This run uses the ASAP7 PDK with modified .lib files. The gates' delay, capacitance and power values were changed, so the results differ from those of the original ASAP7. The other PDK files (.lef, .gds, wire RC) are unchanged.

--- src/rtl/shift_add_mul.sv ---
// Iterative shift-and-add multiplier: low 32 bits of a*b, one partial-product add per cycle.
// Operands in and result out use valid/ready handshakes so the pipeline can stall on it.
module shift_add_mul #(
  parameter int WIDTH = 32
) (
  input  logic             clk,
  input  logic             rst,
  input  logic             in_valid,
  output logic             in_ready,
  input  logic [WIDTH-1:0] a,
  input  logic [WIDTH-1:0] b,
  output logic             out_valid,
  input  logic             out_ready,
  output logic [WIDTH-1:0] result
);

  typedef enum logic [1:0] {
    IDLE = 2'd0,
    BUSY = 2'd1,
    DONE = 2'd2
  } state_t;

  state_t      state_q, state_d;
  logic [31:0] acc_q, acc_d;
  logic [31:0] mcand_q, mcand_d;
  logic [31:0] mplr_q, mplr_d;
  logic [4:0]  cnt_q, cnt_d;
  logic [31:0] result_q, result_d;
  logic [31:0] sum_s;
  logic [31:0] acc_step_s;

  Add u_add (
    .a   (acc_q),
    .b   (mcand_q),
    .sum (sum_s)
  );

  assign in_ready  = (state_q == IDLE);
  assign out_valid = (state_q == DONE);
  assign result    = result_q;

  // Next-state and datapath update; every register holds unless its state says otherwise.
  always_comb begin
    state_d    = state_q;
    acc_d      = acc_q;
    mcand_d    = mcand_q;
    mplr_d     = mplr_q;
    cnt_d      = cnt_q;
    result_d   = result_q;
    acc_step_s = mplr_q[0] ? sum_s : acc_q;
    case (state_q)
      IDLE: begin
        if (in_valid) begin
          acc_d   = 32'd0;
          mcand_d = a;
          mplr_d  = b;
          cnt_d   = 5'd0;
          state_d = BUSY;
        end else begin
          state_d = IDLE;
        end
      end
      BUSY: begin
        acc_d   = acc_step_s;
        mcand_d = {mcand_q[30:0], 1'b0};
        mplr_d  = {1'b0, mplr_q[31:1]};
        cnt_d   = cnt_q + 5'd1;
        // Stop as soon as no multiplier bits remain, so latency tracks msb of b.
        if ((mplr_q[31:1] == 31'd0) || (cnt_q == 5'd31)) begin
          state_d  = DONE;
          result_d = acc_step_s;
        end else begin
          state_d = BUSY;
        end
      end
      DONE: begin
        if (out_ready) begin
          state_d = IDLE;
        end else begin
          state_d = DONE;
        end
      end
      default: begin
        state_d = IDLE;
      end
    endcase
  end

  // State and datapath registers; reset discards any in-flight operation.
  always_ff @(posedge clk or posedge rst) begin
    if (rst) begin
      state_q  <= IDLE;
      acc_q    <= 32'd0;
      mcand_q  <= 32'd0;
      mplr_q   <= 32'd0;
      cnt_q    <= 5'd0;
      result_q <= 32'd0;
    end else begin
      state_q  <= state_d;
      acc_q    <= acc_d;
      mcand_q  <= mcand_d;
      mplr_q   <= mplr_d;
      cnt_q    <= cnt_d;
      result_q <= result_d;
    end
  end

endmodule

// 32-bit carry-lookahead adder: 4-bit lookahead groups chained by group carry; carry-out dropped.
module Add (
  input  logic [31:0] a,
  input  logic [31:0] b,
  output logic [31:0] sum
);

  logic [30:0] g;
  logic [31:0] p;
  logic [31:0] c;

  assign g    = a[30:0] & b[30:0];
  assign p    = a ^ b;
  assign c[0] = 1'b0;

  for (genvar gi = 0; gi < 8; gi++) begin : g_cla
    localparam int B = gi * 4;
    assign c[B+1] = g[B] | (p[B] & c[B]);
    assign c[B+2] = g[B+1] | (p[B+1] & g[B]) | (p[B+1] & p[B] & c[B]);
    assign c[B+3] = g[B+2] | (p[B+2] & g[B+1]) | (p[B+2] & p[B+1] & g[B])
                  | (p[B+2] & p[B+1] & p[B] & c[B]);
    if (gi < 7) begin : g_cout
      assign c[B+4] = g[B+3] | (p[B+3] & g[B+2]) | (p[B+3] & p[B+2] & g[B+1])
                    | (p[B+3] & p[B+2] & p[B+1] & g[B])
                    | (p[B+3] & p[B+2] & p[B+1] & p[B] & c[B]);
    end
  end

  assign sum = p ^ c;

endmodule
--- config.mk ---
export PLATFORM = asap7
export DESIGN_NAME = shift_add_mul
export DESIGN_NICKNAME = d
export VERILOG_FILES = /design/src/rtl/shift_add_mul.sv
export SDC_FILE = /design/constraint.sdc
export NUM_CORES = 1
export LEC_CHECK = 0
export CORE_ASPECT_RATIO = 2
export CORE_MARGIN = 1.5
export CORE_UTILIZATION = 45
export CORNER = TC
export DETAILED_ROUTE_END_ITERATION = 12
export DONT_BUFFER_PORTS = 1
export PLACE_DENSITY = 0.63
export SETUP_SLACK_MARGIN = 20.0
export SLEW_MARGIN = 10
export SYNTH_ARGS = -nofsm -noshare
export SYNTH_HDL_FRONTEND = slang
export SYNTH_SLANG_ARGS = --single-unit
export TC_NLDM_LIB_FILES = /design/modified/asap7sc7p5t_AO_RVT_TT_nldm_211120.lib /design/modified/asap7sc7p5t_INVBUF_RVT_TT_nldm_220122.lib /design/modified/asap7sc7p5t_OA_RVT_TT_nldm_211120.lib /design/modified/asap7sc7p5t_SIMPLE_RVT_TT_nldm_211120.lib /design/modified/asap7sc7p5t_SEQ_RVT_TT_nldm_220123.lib
--- constraint.sdc ---
# times in ps, capacitances in fF
create_clock -name clk -period 320 [get_ports clk]
set_input_delay 64 -clock clk [delete_from_list [all_inputs] [get_ports clk]]
set_output_delay 64 -clock clk [all_outputs]
set_load 2 [all_outputs]
--- asap7_excerpts/config.mk ---
# Excerpt of asap7/config.mk
# The design's config.mk overrides what is set with ?=.
export DONT_USE_CELLS          = *x1p*_ASAP7* *xp*_ASAP7*
export DONT_USE_CELLS          += SDF* ICG*
export MIN_ROUTING_LAYER       ?= M2
export MIN_CLK_ROUTING_LAYER   ?= M4
export MAX_ROUTING_LAYER       ?= M7
--- asap7_excerpts/tech.lef ---
# Excerpt of asap7/lef/asap7_tech_1x_201209.lef
LAYER M2
  TYPE ROUTING ;
  DIRECTION HORIZONTAL ;
  WIDTH 0.018 ;
  PITCH 0.045 0.036 ;
END M2
LAYER M3
  TYPE ROUTING ;
  DIRECTION VERTICAL ;
  PITCH 0.036 ;
  WIDTH 0.018 ;
END M3
LAYER M4
  TYPE ROUTING ;
  DIRECTION HORIZONTAL ;
  PITCH 0.048 ;
  WIDTH 0.024 ;
END M4
LAYER M5
  TYPE ROUTING ;
  DIRECTION VERTICAL ;
  PITCH 0.048 ;
  WIDTH 0.024 ;
END M5
LAYER M6
  TYPE ROUTING ;
  DIRECTION HORIZONTAL ;
  PITCH 0.064 ;
  WIDTH 0.032 ;
END M6
LAYER M7
  TYPE ROUTING ;
  DIRECTION VERTICAL ;
  PITCH 0.064 ;
  WIDTH 0.032 ;
  TYPE ROUTING ;
  DIRECTION VERTICAL ;
END M7
# Excerpt of asap7/lef/asap7sc7p5t_28_R_1x_220121a.lef
SITE asap7sc7p5t
  CLASS CORE ;
  SIZE 0.054 BY 0.270 ;
END asap7sc7p5t
--- asap7_excerpts/setRC.tcl ---
# Excerpt of asap7/setRC.tcl
# Resistance in kohm and capacitance in fF, per um of wire. Final timing uses extracted values instead.
set_layer_rc -layer M2 -resistance 4.62311E-02 -capacitance 1.84542E-01
set_layer_rc -layer M3 -resistance 3.63251E-02 -capacitance 1.53955E-01
set_layer_rc -layer M4 -resistance 2.03083E-02 -capacitance 1.89434E-01
set_layer_rc -layer M5 -resistance 1.93005E-02 -capacitance 1.71593E-01
set_layer_rc -layer M6 -resistance 1.18619E-02 -capacitance 1.76146E-01
set_layer_rc -layer M7 -resistance 1.25311E-02 -capacitance 1.47030E-01
set_wire_rc -signal -resistance 3.23151E-02 -capacitance 1.73323E-01
set_wire_rc -clock -resistance 5.13971E-02 -capacitance 1.44549E-01
--- asap7_excerpts/modified/cells.lib ---
/* modified .lib (not the original values) */
/* An excerpt, not the whole library; the values are the modified ones that the flow read. Cells:
   for some kinds of gate, the type with the most total area after synthesis (run 1). Some cells of
   the worst setup path after layout (run 1) are included. Some of that path's arcs have their delay
   table, with only the index points near the path's slews and loads. Where several tables fit an
   arc's edges, the slowest sets its delay; tables that set no delay on this path are left out.
   Further tables are examples, with their first few index points only. Units and nominal
   conditions, the same in each file, are given once. Other cells, attributes and tables are
   omitted. */
/* /design/modified/asap7sc7p5t_AO_RVT_TT_nldm_211120.lib (modified) */
library (asap7sc7p5t_AO_RVT_TT_nldm_211120) {
  delay_model : table_lookup;
  capacitive_load_unit (1,ff);
  leakage_power_unit : "1pW";
  time_unit : "1ps";
  voltage_unit : "1V";
  input_threshold_pct_fall : 50;
  input_threshold_pct_rise : 50;
  nom_voltage : 0.7;
  output_threshold_pct_fall : 50;
  output_threshold_pct_rise : 50;
  slew_lower_threshold_pct_fall : 10;
  slew_lower_threshold_pct_rise : 10;
  slew_upper_threshold_pct_fall : 90;
  slew_upper_threshold_pct_rise : 90;
  lu_table_template (delay_template_7x7_x1) {
    variable_1 : input_net_transition;
    variable_2 : total_output_net_capacitance;
  }
  cell (AO21x1_ASAP7_75t_R) {
    area : 0.08748;
    pin (Y) {
      direction : output;
      function : "(A1 * A2) + (B)";
      timing () {
        related_pin : "B";
        timing_sense : positive_unate;
        timing_type : combinational;
        when : "(!A1 * A2)";
        cell_rise (delay_template_7x7_x1) {
          index_1 ("10, 20");
          index_2 ("0.72, 1.44");
          values ( \
            "12.5668, 15.0703", \
            "14.9712, 17.4823" \
          );
        }
      }
    }
    pin (A1) {
      direction : input;
      capacitance : 0.411459;
    }
    pin (A2) {
      direction : input;
      capacitance : 0.421815;
    }
    pin (B) {
      direction : input;
      capacitance : 0.422345;
    }
  }
  cell (AOI21x1_ASAP7_75t_R) {
    area : 0.11664;
    leakage_power () {
      value : 138.385;
    }
    pin (Y) {
      direction : output;
      function : "(!A1 * !B) + (!A2 * !B)";
    }
    pin (A1) {
      direction : input;
      capacitance : 0.823265;
    }
    pin (A2) {
      direction : input;
      capacitance : 0.712834;
    }
    pin (B) {
      direction : input;
      capacitance : 0.839434;
    }
  }
}
/* /design/modified/asap7sc7p5t_INVBUF_RVT_TT_nldm_220122.lib (modified) */
library (asap7sc7p5t_INVBUF_RVT_TT_nldm_211120) {
  lu_table_template (delay_template_7x7_x1) {
    variable_1 : input_net_transition;
    variable_2 : total_output_net_capacitance;
  }
  cell (BUFx2_ASAP7_75t_R) {
    area : 0.0729;
    leakage_power () {
      value : 244.203;
    }
    pin (Y) {
      direction : output;
      function : "A";
      timing () {
        related_pin : "A";
        timing_sense : positive_unate;
        timing_type : combinational;
        cell_rise (delay_template_7x7_x1) {
          index_1 ("5, 10, 20");
          index_2 ("1.44, 2.88");
          values ( \
            "10.2835, 12.2968", \
            "11.3629, 13.334", \
            "13.3246, 15.309" \
          );
        }
      }
    }
    pin (A) {
      direction : input;
      capacitance : 0.464823;
    }
  }
  cell (INVx1_ASAP7_75t_R) {
    area : 0.04374;
    leakage_power () {
      value : 73.1571;
    }
    pin (Y) {
      direction : output;
      function : "!A";
      timing () {
        related_pin : "A";
        timing_sense : negative_unate;
        timing_type : combinational;
        cell_rise (delay_template_7x7_x1) {
          index_1 ("10, 20, 40");
          index_2 ("1.44, 2.88");
          values ( \
            "10.1058, 15.0622", \
            "13.2837, 18.4132", \
            "18.0078, 24.5654" \
          );
        }
      }
    }
    pin (A) {
      direction : input;
      capacitance : 0.452547;
    }
  }
}
/* /design/modified/asap7sc7p5t_OA_RVT_TT_nldm_211120.lib (modified) */
library (asap7sc7p5t_OA_RVT_TT_nldm_211120) {
  lu_table_template (delay_template_7x7_x1) {
    variable_1 : input_net_transition;
    variable_2 : total_output_net_capacitance;
  }
  power_lut_template (power_template_7x7_x1) {
    variable_1 : input_transition_time;
    variable_2 : total_output_net_capacitance;
  }
  cell (OA211x2_ASAP7_75t_R) {
    area : 0.11664;
    leakage_power () {
      value : 226.578;
    }
    pin (Y) {
      direction : output;
      function : "(A1 * B * C) + (A2 * B * C)";
      timing () {
        related_pin : "A1";
        timing_sense : positive_unate;
        timing_type : combinational;
        cell_rise (delay_template_7x7_x1) {
          index_1 ("5, 10");
          index_2 ("1.44, 2.88");
          values ( \
            "15.1085, 17.513", \
            "15.9178, 18.3252" \
          );
        }
      }
      internal_power () {
        related_pin : "C";
        when : "(!A1 * A2 * B)";
        rise_power (power_template_7x7_x1) {
          index_1 ("5, 10");
          index_2 ("1.44, 2.88, 5.76");
          values ( \
            "0.249958, 0.258168, 0.268658", \
            "0.24734, 0.255735, 0.266946" \
          );
        }
      }
    }
    pin (A1) {
      direction : input;
      capacitance : 0.429521;
    }
    pin (A2) {
      direction : input;
      capacitance : 0.454879;
    }
    pin (B) {
      direction : input;
      capacitance : 0.346555;
    }
    pin (C) {
      direction : input;
      capacitance : 0.35592;
    }
  }
}
/* /design/modified/asap7sc7p5t_SIMPLE_RVT_TT_nldm_211120.lib (modified) */
library (asap7sc7p5t_SIMPLE_RVT_TT_nldm_211120) {
  lu_table_template (delay_template_7x7_x1) {
    variable_1 : input_net_transition;
    variable_2 : total_output_net_capacitance;
  }
  power_lut_template (power_template_7x7_x1) {
    variable_1 : input_transition_time;
    variable_2 : total_output_net_capacitance;
  }
  cell (AND2x2_ASAP7_75t_R) {
    area : 0.08748;
    leakage_power () {
      value : 226.177;
    }
    pin (Y) {
      direction : output;
      function : "(A * B)";
      timing () {
        related_pin : "A";
        timing_sense : positive_unate;
        timing_type : combinational;
        cell_rise (delay_template_7x7_x1) {
          index_1 ("5, 10");
          index_2 ("1.44, 2.88, 5.76");
          values ( \
            "16.0897, 19.0566, 24.2114", \
            "17.0927, 20.0506, 25.2252" \
          );
        }
      }
    }
    pin (A) {
      direction : input;
      capacitance : 0.468826;
    }
    pin (B) {
      direction : input;
      capacitance : 0.510532;
    }
  }
  cell (FAx1_ASAP7_75t_R) {
    area : 0.20412;
    leakage_power () {
      value : 214.311;
    }
    pin (CON) {
      direction : output;
      function : "(!A * !B) + (!A * !CI) + (!B * !CI)";
      timing () {
        related_pin : "CI";
        timing_sense : negative_unate;
        timing_type : combinational;
        when : "(!A * B)";
        cell_rise (delay_template_7x7_x1) {
          index_1 ("10, 20, 40");
          index_2 ("0.72, 1.44, 2.88");
          values ( \
            "21.4774, 27.689, 39.9197", \
            "24.7066, 31.0116, 43.2255", \
            "31.5465, 38.0748, 50.2945" \
          );
        }
      }
    }
    pin (SN) {
      direction : output;
      function : "(A * B * !CI) + (A * !B * CI) + (!A * B * CI) + (!A * !B * !CI)";
    }
    pin (A) {
      direction : input;
      capacitance : 1.91831;
    }
    pin (B) {
      direction : input;
      capacitance : 2.09655;
    }
    pin (CI) {
      direction : input;
      capacitance : 1.56918;
    }
  }
  cell (NAND2x1_ASAP7_75t_R) {
    area : 0.08748;
    leakage_power () {
      value : 163.312;
    }
    pin (Y) {
      direction : output;
      function : "(!A) + (!B)";
      timing () {
        related_pin : "B";
        timing_sense : negative_unate;
        timing_type : combinational;
        cell_rise (delay_template_7x7_x1) {
          index_1 ("5, 10");
          index_2 ("0.72, 1.44");
          values ( \
            "7.49291, 10.2195", \
            "9.04418, 11.7201" \
          );
        }
      }
      internal_power () {
        related_pin : "B";
        rise_power (power_template_7x7_x1) {
          index_1 ("5, 10");
          index_2 ("0.72, 1.44");
          values ( \
            "0.190017, 0.197576", \
            "0.182542, 0.188464" \
          );
        }
      }
    }
    pin (A) {
      direction : input;
      capacitance : 0.802048;
    }
    pin (B) {
      direction : input;
      capacitance : 0.802168;
    }
  }
  cell (NOR2x1_ASAP7_75t_R) {
    area : 0.08748;
    leakage_power () {
      value : 95.1928;
    }
    pin (Y) {
      direction : output;
      function : "(!A * !B)";
      timing () {
        related_pin : "B";
        timing_sense : negative_unate;
        timing_type : combinational;
        cell_rise (delay_template_7x7_x1) {
          index_1 ("5, 10");
          index_2 ("0.72, 1.44, 2.88");
          values ( \
            "5.83615, 7.92566, 11.9761", \
            "6.89655, 9.03787, 13.0444" \
          );
        }
      }
    }
    pin (A) {
      direction : input;
      capacitance : 0.771047;
    }
    pin (B) {
      direction : input;
      capacitance : 0.783229;
    }
  }
  cell (OR3x1_ASAP7_75t_R) {
    area : 0.08748;
    pin (Y) {
      direction : output;
      function : "(A) + (B) + (C)";
      timing () {
        related_pin : "A";
        timing_sense : positive_unate;
        timing_type : combinational;
        cell_rise (delay_template_7x7_x1) {
          index_1 ("10, 20");
          index_2 ("0.72, 1.44, 2.88");
          values ( \
            "9.58746, 11.5423, 15.2703", \
            "11.4275, 13.3871, 17.1191" \
          );
        }
      }
    }
    pin (A) {
      direction : input;
      capacitance : 0.550103;
    }
    pin (B) {
      direction : input;
      capacitance : 0.514348;
    }
    pin (C) {
      direction : input;
      capacitance : 0.514614;
    }
  }
  cell (OR4x1_ASAP7_75t_R) {
    area : 0.10206;
    leakage_power () {
      value : 127.022;
    }
    pin (Y) {
      direction : output;
      function : "(A) + (B) + (C) + (D)";
    }
    pin (A) {
      direction : input;
      capacitance : 0.554443;
    }
    pin (B) {
      direction : input;
      capacitance : 0.513225;
    }
    pin (C) {
      direction : input;
      capacitance : 0.509433;
    }
    pin (D) {
      direction : input;
      capacitance : 0.527526;
    }
  }
  cell (TIEHIx1_ASAP7_75t_R) {
    area : 0.04374;
    leakage_power () {
      value : 1.17496;
    }
    pin (H) {
      direction : output;
      function : "1";
    }
  }
  cell (XNOR2x2_ASAP7_75t_R) {
    area : 0.16038;
    leakage_power () {
      value : 456.516;
    }
    pin (Y) {
      direction : output;
      function : "(A * B) + (!A * !B)";
      timing () {
        related_pin : "B";
        timing_sense : negative_unate;
        timing_type : combinational;
        when : "!A";
        cell_fall (delay_template_7x7_x1) {
          index_1 ("10, 20, 40, 80");
          index_2 ("1.44, 2.88, 5.76");
          values ( \
            "24.573, 27.0712, 31.1743", \
            "26.3844, 28.8993, 32.997", \
            "29.0916, 31.6032, 35.6976", \
            "32.9759, 35.4693, 39.5511" \
          );
        }
      }
    }
    pin (A) {
      direction : input;
      capacitance : 0.680859;
    }
    pin (B) {
      direction : input;
      capacitance : 0.658244;
    }
  }
}
/* /design/modified/asap7sc7p5t_SEQ_RVT_TT_nldm_220123.lib (modified) */
library (asap7sc7p5t_SEQ_RVT_TT_nldm_220123) {
  lu_table_template (delay_template_7x7) {
    variable_1 : input_net_transition;
    variable_2 : total_output_net_capacitance;
  }
  power_lut_template (passive_power_template_7x1) {
    variable_1 : input_transition_time;
  }
  cell (DFFASRHQNx1_ASAP7_75t_R) {
    area : 0.37908;
    leakage_power () {
      value : 317.411;
    }
    pin (QN) {
      direction : output;
      function : "IQN";
      timing () {
        related_pin : "CLK";
        timing_sense : non_unate;
        timing_type : rising_edge;
        cell_rise (delay_template_7x7) {
          index_1 ("5, 10");
          index_2 ("0.72, 1.44, 2.88");
          values ( \
            "45.6445, 50.2606, 57.8514", \
            "47.1795, 51.7941, 59.3901" \
          );
        }
      }
    }
    pin (CLK) {
      direction : input;
      capacitance : 0.347174;
      internal_power () {
        when : "(!D * !RESETN * !SETN * !QN)";
        rise_power (passive_power_template_7x1) {
          index_1 ("5, 10, 20");
          values ( \
            "0.283035, 0.279954, 0.274782" \
          );
        }
      }
    }
    pin (D) {
      direction : input;
      capacitance : 0.421259;
    }
    pin (RESETN) {
      direction : input;
      capacitance : 0.554842;
    }
    pin (SETN) {
      direction : input;
      capacitance : 0.809588;
    }
    ff (IQN,IQNN) {
      clear : "!SETN";
      clocked_on : "CLK";
      next_state : "!D";
      preset : "!RESETN";
    }
  }
}
The following results are with the modified .lib, not the original.
Word-level counts from Yosys, hierarchy flattened:

Index checks and enable logic that the tools add are counted.

* muxes and demuxes: 13
* shifts and indexed selects: 0
* equality and inequality tests: 4
* multipliers: 0
* magnitude comparators: 0
* bitwise operators: 189
* add/subtract/negate cells: 1
* reduce and logical (&&, ||, !) cells: 6
* div/mod/pow operators: 0

Operator list (count)
* $pmux 32 s2: 3
* $mux 32: 4
* $and 1x1->1: 114
* $or 1x1->1: 72
* $xor 32x32->32: 2
* $and 31x31->31: 1
* $logic_not 31->1: 1
* $pmux 5 s2: 1
* $pmux 2 s3: 1
* $add 5x1->5 const B: 1
* $eq 5x5->1 const B: 1
* $mux 5: 1
* $mux 2: 2
* $reduce_and 2->1: 2
* $eq 2x1->1 const B: 1
* $eq 2x2->1 const B: 1
* $logic_not 2->1: 1
* $ne 2x2->1 const B: 1
* $reduce_bool 2->1: 1
* $logic_or 1x1->1: 1
* $mux 1: 1

* latch bits: 0
* memories kept: 0
* flip-flop bits (word level): 135
* input bits: 68
* RAM bits: 0
* ROM bits: 0
* output and inout port bits: 34

Depth between registers and ports, before layout:

Gate-level depths: netlist (run 1).

* depth in word-level cells: 22
* mapped depth: 16
* depth with buffers taken out: 14

By module:

A second synthesis (run 1) with hierarchy kept.

* cell total of the unflattened synthesis: 899
* area total of the unflattened synthesis: 125.563 µm²

By module, submodules not included
* shift_add_mul: instances 1, area an instance 105.049 µm², cells an instance 729
* Add: instances 1, area an instance 20.514 µm², cells an instance 170

Worst setup path after synthesis (run 1):

OpenSTA, ideal clock, no wires.

* kind: reg2reg
* start point: register mcand_q[6]
* end point: register result_q[19] (netlist: result[19])
* slack: -42.2 ps
* cell stages (with the launch flop): 17
* arrival: 346.2 ps
* path buffers: 2
* cells stage by stage: DFFASRHQNx1 -> XNOR2x2 -> OR5x1 -> AOI21x1 -> OR3x1 -> AO21x1 -> BUFx2 -> FAx1 -> INVx1 -> FAx1 -> FAx1 -> XNOR2x2 -> NAND2x1 -> XNOR2x2 -> NOR2x1 -> AO21x1 -> BUFx2

* longest elaborated chain between the ends: 14
* elaborated cells between the ends (all ways): 21
* those cells by class: mux: 1; bitwise: 20

RTL lines
* start, declared: RTL line 25 `logic [31:0] mcand_q, mcand_d;`
* start signal, assigned: RTL line 101 `mcand_q <= mcand_d;`
* $and 31x31->31 / $xor 32x32->32 (equally long branches): RTL line 121, 122
* $and 1x1->1, on equally long branches: RTL line 132, 133, 134
* $or 1x1->1 (tied with other cells) (2 in a row): RTL line 132 `assign c[B+4] = g[B+3] | (p[B+3] & g[B+2]) | (p[B+3] & p[B+2] & g[B+1])`
* $or 1x1->1 / $and 1x1->1 (equally long branches): RTL line 133, 134
* $or 1x1->1 (*): RTL line 134 `| (p[B+3] & p[B+2] & p[B+1] & p[B] & c[B]);`
* $and 1x1->1 (*): RTL line 134
* $or 1x1->1 (*): RTL line 134
* $and 1x1->1 (*): RTL line 134
* $or 1x1->1 (*): RTL line 134
* $and 1x1->1 (*): RTL line 130 `| (p[B+2] & p[B+1] & p[B] & c[B]);`
* $or 1x1->1 (*): RTL line 130
* $xor 32x32->32 (*): RTL line 138 `assign sum = p ^ c;`
* $mux 32 (*): RTL line 50 `acc_step_s = mplr_q[0] ? sum_s : acc_q;`
* end signal, assigned: RTL line 104 `result_q <= result_d;`
* end, declared: RTL line 28 `logic [31:0] result_q, result_d;`

Every way passes the cells marked *; elsewhere a longest branch is shown, timed or not.
A chain may end at the register's enable or synchronous reset.

Final worst setup path (run 1):

Same ends and word-level chain as after synthesis.

The excerpt's cells in the synthesized netlist (run 1):

Instances and area
* DFFASRHQNx1: count 135, area of all instances 51.176 µm²
* OA211x2: count 78, area of all instances 9.098 µm²
* NAND2x1: count 94, area of all instances 8.223 µm²
* AOI21x1: count 65, area of all instances 7.582 µm²
* BUFx2: count 85, area of all instances 6.196 µm²
* AO21x1: count 54, area of all instances 4.724 µm²
* XNOR2x2: count 28, area of all instances 4.491 µm²
* FAx1: count 19, area of all instances 3.878 µm²
* INVx1: count 86, area of all instances 3.762 µm²
* AND2x2: count 21, area of all instances 1.837 µm²
* NOR2x1: count 14, area of all instances 1.225 µm²
* OR4x1: count 7, area of all instances 0.714 µm²
* OR3x1: count 7, area of all instances 0.612 µm²
* TIEHIx1: count 1, area of all instances 0.044 µm²
* other types (27): count 139, area of all instances 18.181 µm²
* all cells: count 833, area of all instances 121.743 µm²

Slew, load and delay along the final worst setup path (run 1):

Extracted parasitics: loads include the wires, and delays are computed at the effective capacitance, not at the whole load.

* kind: reg2reg
* clock arrival at the launching flip-flop: 43.0 ps

Arcs
* DFFASRHQNx1: arc CLK to QN, transitions rise to rise, input wire delay 0.0 ps, input transition 6.4 ps, load capacitance 1.52 fF, cell delay 51.1 ps
* XNOR2x2: arc A to Y, transitions rise to fall, input wire delay 0.1 ps, input transition 24.1 ps, load capacitance 1.56 fF, cell delay 27.4 ps
* OR5x1: arc C to Y, transitions fall to fall, input wire delay 0.2 ps, input transition 8.7 ps, load capacitance 1.65 fF, cell delay 31.5 ps
* AOI21x1: arc A2 to Y, transitions fall to rise, input wire delay 0.2 ps, input transition 15.1 ps, load capacitance 1.30 fF, cell delay 12.3 ps
* OR3x1: arc A to Y, transitions rise to rise, input wire delay 0.1 ps, input transition 15.8 ps, load capacitance 1.09 fF, cell delay 11.6 ps
* AO21x1: arc A2 to Y, transitions rise to rise, input wire delay 0.1 ps, input transition 8.4 ps, load capacitance 2.34 fF, cell delay 19.9 ps
* FAx1: arc CI to CON, transitions rise to fall, input wire delay 0.5 ps, input transition 20.5 ps, load capacitance 0.50 fF, cell delay 18.9 ps
* INVx1: arc A to Y, transitions fall to rise, input wire delay 0.0 ps, input transition 23.0 ps, load capacitance 1.83 fF, cell delay 15.3 ps
* FAx1: arc CI to CON, transitions rise to fall, input wire delay 0.2 ps, input transition 19.1 ps, load capacitance 1.87 fF, cell delay 27.2 ps
* FAx1: arc CI to CON, transitions fall to rise, input wire delay 0.2 ps, input transition 39.1 ps, load capacitance 0.80 fF, cell delay 32.0 ps
* XNOR2x2: arc B to Y, transitions rise to fall, input wire delay 0.1 ps, input transition 43.7 ps, load capacitance 0.83 fF, cell delay 28.4 ps
* NAND2x1: arc B to Y, transitions fall to rise, input wire delay 0.1 ps, input transition 6.9 ps, load capacitance 0.78 fF, cell delay 8.3 ps
* XNOR2x2: arc B to Y, transitions rise to fall, input wire delay 0.1 ps, input transition 13.9 ps, load capacitance 1.88 fF, cell delay 26.0 ps
* NOR2x1: arc B to Y, transitions fall to rise, input wire delay 0.1 ps, input transition 9.4 ps, load capacitance 0.47 fF, cell delay 6.0 ps
* AO21x1: arc B to Y, transitions rise to rise, input wire delay 0.0 ps, input transition 11.3 ps, load capacitance 0.47 fF, cell delay 12.0 ps

* arrival: 373.0 ps
* data required time: 344.3 ps
* slack: -28.7 ps

The following results are with the modified .lib, not the original.
==> results of run 1 <==
## layout by cell type, fill, tap and decap left out, types with 2 or more instances in the layout
cell type | netlist | final
INVx1 | 86 | 84
BUFx16f | 0 | 16
OAI22x1 | 23 | 23
AND2x2 | 21 | 18
NOR2x1 | 14 | 14
OR4x1 | 7 | 7
OR3x1 | 7 | 7
MAJx2 | 6 | 6
AO21x1 | 54 | 54
AO32x1 | 11 | 11
OR5x1 | 2 | 2
DFFASRHQNx1 | 135 | 135
AOI21x1 | 65 | 65
MAJx3 | 3 | 3
BUFx3 | 2 | 89
AND4x1 | 9 | 9
OA21x2 | 17 | 17
AND2x4 | 0 | 3
AND5x1 | 5 | 4
NAND2x1 | 94 | 92
BUFx6f | 1 | 12
INVx3 | 0 | 4
AO31x2 | 5 | 5
TIEHIx1 | 1 | 135
OA211x2 | 78 | 78
OA222x2 | 3 | 3
FAx1 | 19 | 19
XNOR2x2 | 28 | 28
BUFx8 | 2 | 8
OAI21x1 | 10 | 10
OR2x2 | 8 | 8
XOR2x2 | 16 | 16
AND3x1 | 6 | 6
NAND2x2 | 0 | 2
## per-layer routing
layer / up-vias / GRT usage [%] / wire, µm
M1: 2970 / - / -
M2: 4656 / 15.5 / 829
M3: 350 / 19.2 / 1470
M4: 53 / 3.64 / 235
M5: 0 / 2.60 / 81
M6: 0 / 0 / 0
M7: - / 0 / 0
## worst min path at each step
stage | start | endpoint | slack, ps | cells after the start
after floorplan | result[27] | result[27] | 43 | 1
after global placement | cnt_q[2] | cnt_q[2] | 47 | 1
after detailed placement | cnt_q[2] | cnt_q[2] | 47 | 1
after CTS | rst | mplr_q[21] | 14 | 1
after global routing | rst | mplr_q[22] | 15 | 1
final | rst | mplr_q[21] | 16 | 1
## final cells by class
type | count | area share, %
Clock buffer | 29 | 5.09
Timing Repair Buffer | 96 | 6.18
Tie cell | 135 | 4.14
Clock inverter | 3 | 0.153
Inverter | 86 | 2.69
Multi-Input combinational cell | 521 | 42.4
Tap cell | 170 | 3.48
Sequential cell | 135 | 35.9
## worst max-delay path: stages, from the launching register on
cell and delay (ps):
DFFASRHQNx1 51, XNOR2x2 27, OR5x1 32, AOI21x1 12, OR3x1 12, AO21x1 20, FAx1 19, INVx1 15
FAx1 27, FAx1 32, XNOR2x2 28, NAND2x1 8, XNOR2x2 26, NOR2x1 6, AO21x1 12
## power groups by stage
stage | clock [µW] | sequential, µW | combinational, µW
detailed placement | 0 | 1020 | 2240
finish | 656 | 1020 | 2400
global placement | 0 | 1020 | 2220
global route | 680 | 1030 | 2510
CTS | 662 | 1020 | 2370
floorplan | 0 | 1060 | 1930
## sequential cells by signal (all words and copies together), names as in the netlist
signal	count
result	32
mcand_q	32
state_q	2
mplr_q	32
cnt_q	5
acc_q	32
## metrics by stage
stage | area (µm²) | TNS (ps) | power, µW | hold slack [ps]
after floorplan | 128 | -217 | 2990 | 43.1
after global placement | 133 | -142 | 3240 | 47.1
after detailed placement | 133 | -163 | 3260 | 47.4
after CTS | 142 | -209 | 4050 | 13.6
after global routing | 143 | -430 | 4220 | 15.3
final | 143 | -222 | 4070 | 16.0
## cells by family (layout without fill, tap and decap cells)
| group | count (synthesis) | count (layout) |
|---|---|---|
| AOI/OAI and AO/OA | 270 | 270 |
| and+or+nand+nor | 178 | 178 |
| buffers and inverters | 176 | 214 |
| DFF | 135 | 135 |
| xor gates and xnor gates | 45 | 45 |
| adders and majority gates | 28 | 28 |
| other | 1 | 135 |
## timing repair
| action | 4_1_cts | 5_1_grt |
|---|---|---|
| pin swaps | 30 | 12 |
| endpoints found under the setup margin | 28 | 33 |
| setup buffers | 14 | 4 |
| gates resized for setup | 7 | 4 |
==> impl_results.md, run 1 <==
- Total track usage: 8.45%
- Worst setup path class: register to register
- Total congestion overflow: 0
- Post-CTS Hold Fix Bufs: 0
- Detailed Place HPWL: 1.88 mm
- Core Footprint: 266 µm²
- FF+latch area: 51.2 µm²
- CTS tree: built
- Synth top area cells: DFFASRHQNx1 (42%), OA211x2 (7.5%), NAND2x1 (6.8%)
- Count leader, synth: DFFASRHQNx1
- Endpoints failing hold: 0
- Synth Flop Type: DFFASRHQNx1
- Cells after Synth: 833
- Initial DRT Pass Iterations: 4
- Num CTS Buffers: 17
- Share of layout cells above drive strength 1: 32.1%
- Lkg Pwr: 0.140 µW
- Comb power frac: 58.9%
- H-tree Lvls: 4
- Cells after DPL: 1125
- Diodes inserted: 0
- CP Max Fanout: 2
- Nets@finish: 1079
- Top-level I/O count: 102
- Setup violations, final: 18
- Post-synth top cells: DFFASRHQNx1 (135), NAND2x1 (94), INVx1 (86)
- Fmax: 2870 MHz
- Largest family of logic cells by synthesized area: compound AO/OA/AOI/OAI gates
- Die span in y: 26.3 µm
- Seq pwr share: 25.0%
- Vias/cell: 6.83
- CTS clk-pin slew, worst paths: 6 ps
- Initial Utilization: 45.7%
- Crit path launch: mcand_q[6]
- CTS Sinks: 135
- Fin. max-slew vios: 0
- Syn Area/Cell: 0.146 µm²
- End of the worst register-to-register path: result[19]
- Synth top area share: 42.0%
- Reg-to-Reg Start: mcand_q[6]
- Dpl ws: -26.4 ps
- Psw: 1370 µW
- Worst Setup Slack, final: -28.7 ps
- XOR/XNOR Fraction of Synth Area: 5.94%
- Compound-Gate Fraction of Synth Area: 25.7%
- CP Data Required Time: 344 ps
- Synthesized-area fraction occupied by adder cells: 4.19%
- Die width: 14.6 µm
- Clock buffer depth: 2
- Post-route insts no fill: 1175
- Cell taking the most area after synthesis: DFFASRHQNx1
- Clock Power Share: 16.1%
- Worst slew pin tran: 156 ps
- Async SR Flop Fraction: 100%
- Sw frac: 33.7%
- Total wire length: 2.61 mm
- Hold WC Path Type: input pin to asynchronous set/reset pin
- Int Pwr: 2700 µW
- Largest net degree at the start of global routing: 76
- Number of DRC markers in iteration 0: 250
- GP Congestion: 0.543
- Via count: 8029
- Port Buffer Count: 0
- Vias in the first global route: 7782
- Crit path arrival time: 373 ps
- Synth cell types: 41
- Post-DRT Antenna Nets: 0
- Routed len/inst: 2.22 µm
- Crit path capture type: register
- Area grow syn2layout: 17.1%
- Critical Path Source Type: register
- # DRC: 0
- Cell Rows: 85
- CTS root buf: BUFx8
- Multi-input gate area: 60.4 µm²
- First-pass GRT wire length: 4.09 mm
- Final period util: 109%
- Synth warnings: 1
- Outcome: finished, violations left
- R2r worst-path depth: 14
- Max-cap violations: 0
- Unrepaired setup endpoints after global routing: true
- Slew headroom: 51.3%
- Fin Clk Skew: 4.72 ps
- Reg2Reg Setup Slack: -29 ps
- Critical path endpoint: result[19]
- Register area share after synthesis: 42.0%
- Latest clock arrival within the worst-skew pair: 43 ps
- Failing checks: setup timing
- Simple-gate share of the synthesized area: 13.4%
- Power Density: 28500 nW/µm²
- Die area: 384 µm²
- Core Util, Final: 53.5%
- Mapped Area: 122 µm²
- Fillers: 1383
- Seq cells post-synth: 135
- Max VDD drop: 6790 µV
- Crit path time final: 349 ps
(Power assumes the default switching activity.)
==> inputs of run 2 (changes only) <==
Settings changed: RECOVER_POWER set to 100.
The following results are with the modified .lib, not the original.
==> impl_results.md, run 2 (synthesis gave the netlist of run 1 again) <==
- CTS tree: built
- Fin. max-slew vios: 0 (unchanged)
- Vias/cell: 6.86 (+0.41%)
- GP Congestion: 0.543 (unchanged)
- Sw frac: 33.8% (+0.084 points)
- Via count: 8062 (+0.41%)
- Num CTS Buffers: 17 (unchanged)
- Die span in y: 26.3 µm (unchanged)
- CP peak stage delay: 51 ps (about the same)
- H-tree Lvls: 4 (unchanged)
- Total wire length: 2.61 mm (about the same)
- Core Footprint: 266 µm² (unchanged)
- Diodes inserted: 0 (unchanged)
- M2 global-route usage: 15.5% (unchanged)
- Clock buffer depth: 2 (unchanged)
- Post-CTS Hold Fix Bufs: 0 (unchanged)
- Outcome: finished, violations left
- Setup violations, final: 21 (+3)
- Max VDD drop: 6620 µV (-2.5%)
- Fin Clk Skew: 4.72 ps (+0.00633 ps)
- Fillers: 1388 (+0.36%)
- First-pass GRT wire length: 4.09 mm (unchanged)
- Hold Worst Slack: 25.4 ps (+9.37 ps)
- Worst Setup Slack, final: -29.1 ps (-0.389 ps)
- CP Data Required Time: 344 ps (about the same)
- Vias in the first global route: 7782 (unchanged)
- Initial DRT Pass Iterations: 4 (unchanged)
- Clock Power Share: 16.3% (+0.2 points)
- Overall power: 4030 µW (-0.83%)
- CTS clk-pin slew, worst paths: 6 ps (about the same)
- Detailed Place HPWL: 1.88 mm (unchanged)
- Layer with the highest usage: M3
- Worst setup path class: register to register
- Power Density: 28400 nW/µm² (-0.33%)
- Critical Path Source Type: register
- Unrepaired setup endpoints after global routing: true
- Worst slew pin tran: 199 ps (+43.2 ps)
- Number of DRC markers in iteration 0: 267 (+6.8%)
- Total track usage: 8.45% (unchanged)
- Seq pwr share: 25.2% (+0.2 points)
- Largest net degree at the start of global routing: 76 (unchanged)
- Crit path arrival time: 373 ps (about the same)
- Initial Utilization: 45.7% (unchanged)
- Comb power frac: 58.6% (-0.3 points)
- Cell Rows: 85 (unchanged)
- M4 Resource Use GR: 3.64% (unchanged)
- Slew headroom: 37.8% (-14 points)
- Top-level I/O count: 102 (unchanged)
- Crit path time final: 349 ps (+0.389 ps)
- Hold WC Path Type: input pin to register
- Int Pwr: 2670 µW (-0.95%)
- CP max stage cell: DFFASRHQNx1
- Post-DRT Antenna Nets: 0 (unchanged)
- Psw: 1360 µW (-0.58%)
- Routed len/inst: 2.22 µm (about the same)
- Max-cap violations: 0 (unchanged)
- Nets@finish: 1079 (unchanged)
- Crit path capture type: register
- Most frequent cells in the layout: DFFASRHQNx1 (135), TIEHIx1 (135), NAND2x1 (92)
- Die area: 384 µm² (unchanged)
- Endpoints failing hold: 0 (unchanged)
- M3 usage: 19.2% (unchanged)
- CTS Sinks: 135 (unchanged)
- CP Max Fanout: 2 (unchanged)
- Lkg Pwr: 0.137 µW (-2.3%)
- Multi-input gate area: 60.3 µm² (-0.12%)
- Failing checks: setup timing
- Total congestion overflow: 0 (unchanged)
- Area grow syn2layout: 16.5%
- Final period util: 109% (+0.12 points)
- Share of layout cells above drive strength 1: 31.8% (-0.30 points)
- Latest clock arrival within the worst-skew pair: 43 ps (about the same)
- FF+latch area: 51.2 µm² (unchanged)
- Die width: 14.6 µm (unchanged)
- CTS root buf: BUFx8
- # DRC: 0 (unchanged)
- Worst-path cell chain: XNOR2x2 > OR5x1 > AOI21x1 > OR3x1 > AO21x1 > FAx1 > INVx1 > FAx1 > FAx1 > XNOR2x2 > NAND2x1 > XNOR2x2 > NOR2x1 > AO21x1
- Fmax: 2860 MHz (-0.11%)
- Port Buffer Count: 0 (unchanged)
[run 2: changes by cell type in the layout (fill, tap and decap cells not counted)]
cell	delta
BUFx2	+15
BUFx3	-9
BUFx6f	-6
INVx1	+2
AND2x2	+1
AND2x4	-1
AO22x1	+1
AO22x2	-1
INVx3	-1
INVx4	-1
[run 2: worst paths after layout]
kind                            cells past startpoint  slack, ps  startpoint    endpoint
worst min-delay path                                2         25    in_valid  mcand_q[0]
worst max-delay path                               14        -29  mcand_q[7]  result[19]
min in group asynchronous                           1         44         rst  mplr_q[21]
worst min register to register                      1         47    cnt_q[2]    cnt_q[2]
worst max register to register                     14        -29  mcand_q[7]  result[19]
max in group asynchronous                           2        150         rst   result[5]
[run 2: timing repair]
item,4_1_cts,5_1_grt
resized for setup,7,4
setup buffers,14,4
setup endpoints to repair,28,33
pin swaps,30,12
[run 2: power groups by stage]
stage / Sequential (µW) / Combinational [µW] / Clock (µW)
floorplan: 1060 / 1930 / 0
global placement: 1020 / 2220 / 0
detailed placement: 1020 / 2240 / 0
CTS: 1020 / 2370 / 662
global route: 1030 / 2480 / 680
finish: 1020 / 2360 / 656
[run 2: layer usage]
metal	vias to the layer above	part of all wire, %	routed length (µm)
M2	4690	32	829
M4	53	9.1	237
M1	2970	-	-
M3	349	56	1470
M6	0	0	0
M5	0	3.1	81
M7	-	0	0
[run 2: through the flow]
| step | area [µm²] | setup WS, ps | setup TNS (ps) | util (%) | instances |
|---|---|---|---|---|---|
| floorplan | 128 | -40.8 | -217 | - | 967 |
| global placement | 133 | -24.7 | -142 | 49.9 | 1125 |
| detailed placement | 133 | -26.4 | -163 | 49.9 | 1125 |
| CTS | 142 | -29.4 | -209 | 53.3 | 1171 |
| global route | 142 | -40.3 | -502 | 53.2 | 1175 |
| finish | 142 | -29.1 | -271 | 53.2 | 1175 |
[run 2: layout make-up]
class / count / area share, %
tie: 135 / 4.16
clock buffer: 29 / 5.12
clock inverter: 3 / 0.154
sequential: 135 / 36.1
inverter: 86 / 2.65
multi-input combinational: 521 / 42.5
timing repair buffer: 96 / 5.81
tap: 170 / 3.50
[run 2: worst max-delay path, delay by kind of cell, from the launching register on]
family	cells	cell delay, ps
XOR/XNOR	3	81
adder cells (fa/ha/maj)	3	78
AND/OR/NAND/NOR	4	59
flip-flops	1	51
AO/OA/AOI/OAI	3	44
buffers and inverters	1	15
==> inputs of run 3 (changes only) <==
Settings changed: ABC_AREA set to 1, SETUP_SLACK_MARGIN 20.0 to 50.0.
The following results are with the modified .lib, not the original.
==> impl_results.md, run 3 <==
- Via count: 8459 (+4.9%)
- Routed len/inst: 2.11 µm (-5.4%)
- Outcome: finished, violations left
- Post-synth top cells: AO21x1 (184), INVx1 (164), DFFASRHQNx1 (135)
- Power Density: 27600 nW/µm² (-2.9%)
- CP max stage cell: DFFASRHQNx1
- Cells after DPL: 1220 (+8.4%)
- Reg2Reg Setup Slack: -4 ps (+25 ps)
- Die span in y: 26.6 µm (+1.2%)
- Port Buffer Count: 0 (unchanged)
- Hold WC Path Type: input pin to register
- CP Max Fanout: 2 (unchanged)
- Detailed Place HPWL: 1.90 mm (+0.63%)
- Unrepaired setup endpoints after global routing: true
- First-pass GRT wire length: 4.15 mm (+1.3%)
- Area of placed instances: 132 µm² (-0.50%)
- Fin Clk Skew: 4.28 ps (-0.441 ps)
- Fmax: 3080 MHz (+7.7%)
- Clock buffer depth: 2 (unchanged)
- Cell Rows: 86 (+1.2%)
- Total wire length: 2.68 mm (+2.6%)
- Async SR Flop Fraction: 100% (unchanged)
- H-tree Lvls: 4 (unchanged)
- Vias/cell: 6.64 (-3.2%)
- CP Data Required Time: 344 ps (about the same)
- Endpoints failing hold: 0 (unchanged)
- # DRC: 0 (unchanged)
- Nets@finish: 1177 (+9.1%)
- Initial DRT Pass Iterations: 4 (unchanged)
- Synth top area share: 40.9% (-1.1 points)
- Syn Area/Cell: 0.128 µm² (-12%)
- Mapped Area: 125 µm² (+2.8%)
- Critical Path Source Type: register
- Total track usage: 8.47% (+0.010 points)
- Final period util: 101% (-7.8 points)
- Cells after Synth: 976 (+17%)
- Failing checks: setup timing
- Worst Setup Slack, final: -4.31 ps (+24.8 ps)
- Vias in the first global route: 7904 (+1.6%)
- Fin. max-slew vios: 0 (unchanged)
- Latest clock arrival within the worst-skew pair: 43 ps (about the same)
- Layer with the highest usage: M3
- Synth cell types: 37 (-9.8%)
- Max-cap violations: 0 (unchanged)
- Max VDD drop: 6710 µV (+1.3%)
- CTS clk-pin slew, worst paths: 6 ps (about the same)
- M2 global-route usage: 16.7% (+1.2 points)
- Worst-path cell chain: XNOR2x1 > OR2x2 > NOR2x1 > INVx2 > NOR2x1 > NOR2x2 > INVx2 > OAI21x1 > NAND2x1 > FAx1 > INVx1 > FAx1 > FAx1 > XOR2x2 > AO21x1 > AO32x1
- Post-CTS Hold Fix Bufs: 0 (unchanged)
- GP Congestion: 0.547 (+0.64%)
- Initial Utilization: 45.8% (+0.074 points)
- Setup violations, final: 5 (-76%)
- Diodes inserted: 0 (unchanged)
- M4 Resource Use GR: 3.32% (-0.32 points)
- Synth top area cells: DFFASRHQNx1 (41%), AO21x1 (13%), NOR2x1 (7.4%)
- End of the worst register-to-register path: acc_q[19]
- Crit path arrival time: 348 ps (-25 ps)
- Register area share after synthesis: 40.9% (-1.1 points)
- Hold wc startpoint: in_valid
- CTS Sinks: 135 (unchanged)
- Lkg Pwr: 0.126 µW (-7.9%)
- Overall power: 3910 µW (-3.1%)
- Crit path capture type: register
- WHS Path Cells: 1 (-1)
- Slew headroom: 25.7% (-12 points)
- Post-DRT Antenna Nets: 0 (unchanged)
- CP peak stage delay: 52 ps (about the same)
- Total congestion overflow: 0 (unchanged)
- CTS tree: built
- Crit-path most repeated cell: FAx1
- Seq cells post-synth: 135 (unchanged)
- Die area: 393 µm² (+2.3%)
- Worst hold endpoint: state_q[0]
- Post-route insts no fill: 1274 (+8.4%)
- Num CTS Buffers: 17 (unchanged)
- CTS root buf: BUFx8
- Crit path time final: 324 ps (-24.8 ps)
- Setup_tns: -14.1 ps (+257 ps)
- Post-route cell area: 141 µm² (-0.23%)
- Cell taking the most area after synthesis: DFFASRHQNx1
- Count leader, synth: AO21x1
- Worst setup path class: register to register
- Synth Flop Type: DFFASRHQNx1
- Die width: 14.8 µm (+1.1%)
- R2r worst-path depth: 16 (+2)
- Number of DRC markers in iteration 0: 224 (-16%)
- Core Footprint: 273 µm² (+2.6%)
- Most common cell after layout, fill and taps aside: AO21x1
- Synth warnings: 1 (unchanged)
- Area grow syn2layout: 13.1%
- Share of layout cells above drive strength 1: 21.0% (-11 points)
- Top-level I/O count: 102 (unchanged)
- M3 usage: 18.4% (-0.78 points)
- Dpl ws: -6.77 ps (+19.6 ps)
- Largest net degree at the start of global routing: 68 (-11%)
- Worst slew pin tran: 238 ps (+38.9 ps)
- Reg-to-Reg Start: mcand_q[11]
- Most frequent cells in the layout: AO21x1 (183), INVx1 (160), DFFASRHQNx1 (135), TIEHIx1 (135), NOR2x1 (106)
==> run 3: cell types whose count changed in the layout (fill, tap and decap cells not counted), sizes merged, moves of 50 or more <==
cell   delta
AO21    +130
OA21     +52
INV      +93
NOR2     +93
NAND2    -63
OA211    -77
AOI21    -50
==> run 3: how the worst max path moves through the flow <==
stage,start,to,slack (ps),cells after the start
floorplan,mcand_q[6],acc_q[19],-13,16
global placement,acc_q[7],acc_q[19],-6,15
detailed placement,acc_q[7],acc_q[19],-7,15
CTS,acc_q[7],acc_q[19],-2,15
global route,mcand_q[7],acc_q[19],-18,15
finish,mcand_q[11],acc_q[19],-4,16
==> run 3: power breakdown <==
part | switching, µW | internal, µW
logic | 1060 | 1210
registers | 126 | 880
clock network | 183 | 441
==> run 3: layout make-up <==
| cell class | instances | area [µm²] |
|---|---|---|
| Fill cell | 1486 | 132 |
| Multi-Input combinational cell | 551 | 57.9 |
| Sequential cell | 135 | 51.2 |
| Inverter | 177 | 8.12 |
| Clock buffer | 26 | 6.82 |
| Timing Repair Buffer | 73 | 6.37 |
| Tie cell | 135 | 5.90 |
| Tap cell | 172 | 5.02 |
| Clock inverter | 5 | 0.219 |
==> run 3: logic make-up after synthesis <==
group           share of synthesized area, %
flops                                   40.9
simple gates                            12.3
xor+xnor                                3.93
compound gates                          26.1
other cells                           0.0350
fa+ha+maj                               3.62
buf+inv                                 13.1
==> run 3: what timing repair did <==
action / in CTS / in global routing
setup endpoints to repair: 39 / 40
resized for setup: 4 / 3
pin swaps: 16 / 10
setup buffers: 20 / 3
==> run 3: per-stage QoR <==
| stage | utilization [%] | hold WS (ps) |
|---|---|---|
| after CTS | 51.7 | 18.1 |
| after global routing | 51.8 | 23.3 |
| after global placement | 48.4 | 52.1 |
| after detailed placement | 48.4 | 52.8 |
| final | 51.8 | 26.7 |
| after floorplan | - | 47.2 |
==> run 3: per-layer routing <==
layer	share of wire [%]	wire length [µm]
M4	9.1	245
M2	34	900
M3	54	1450
M7	0	0
M5	3.1	82
M6	0	0
==> run 3: critical path: cells and delay by family, from the launching register on <==
family          cells  cell delay, ps
fa+ha+maj           3              87
flops               1              52
simple gates        5              49
xor+xnor            2              46
compound gates      3              42
buf+inv             3              28
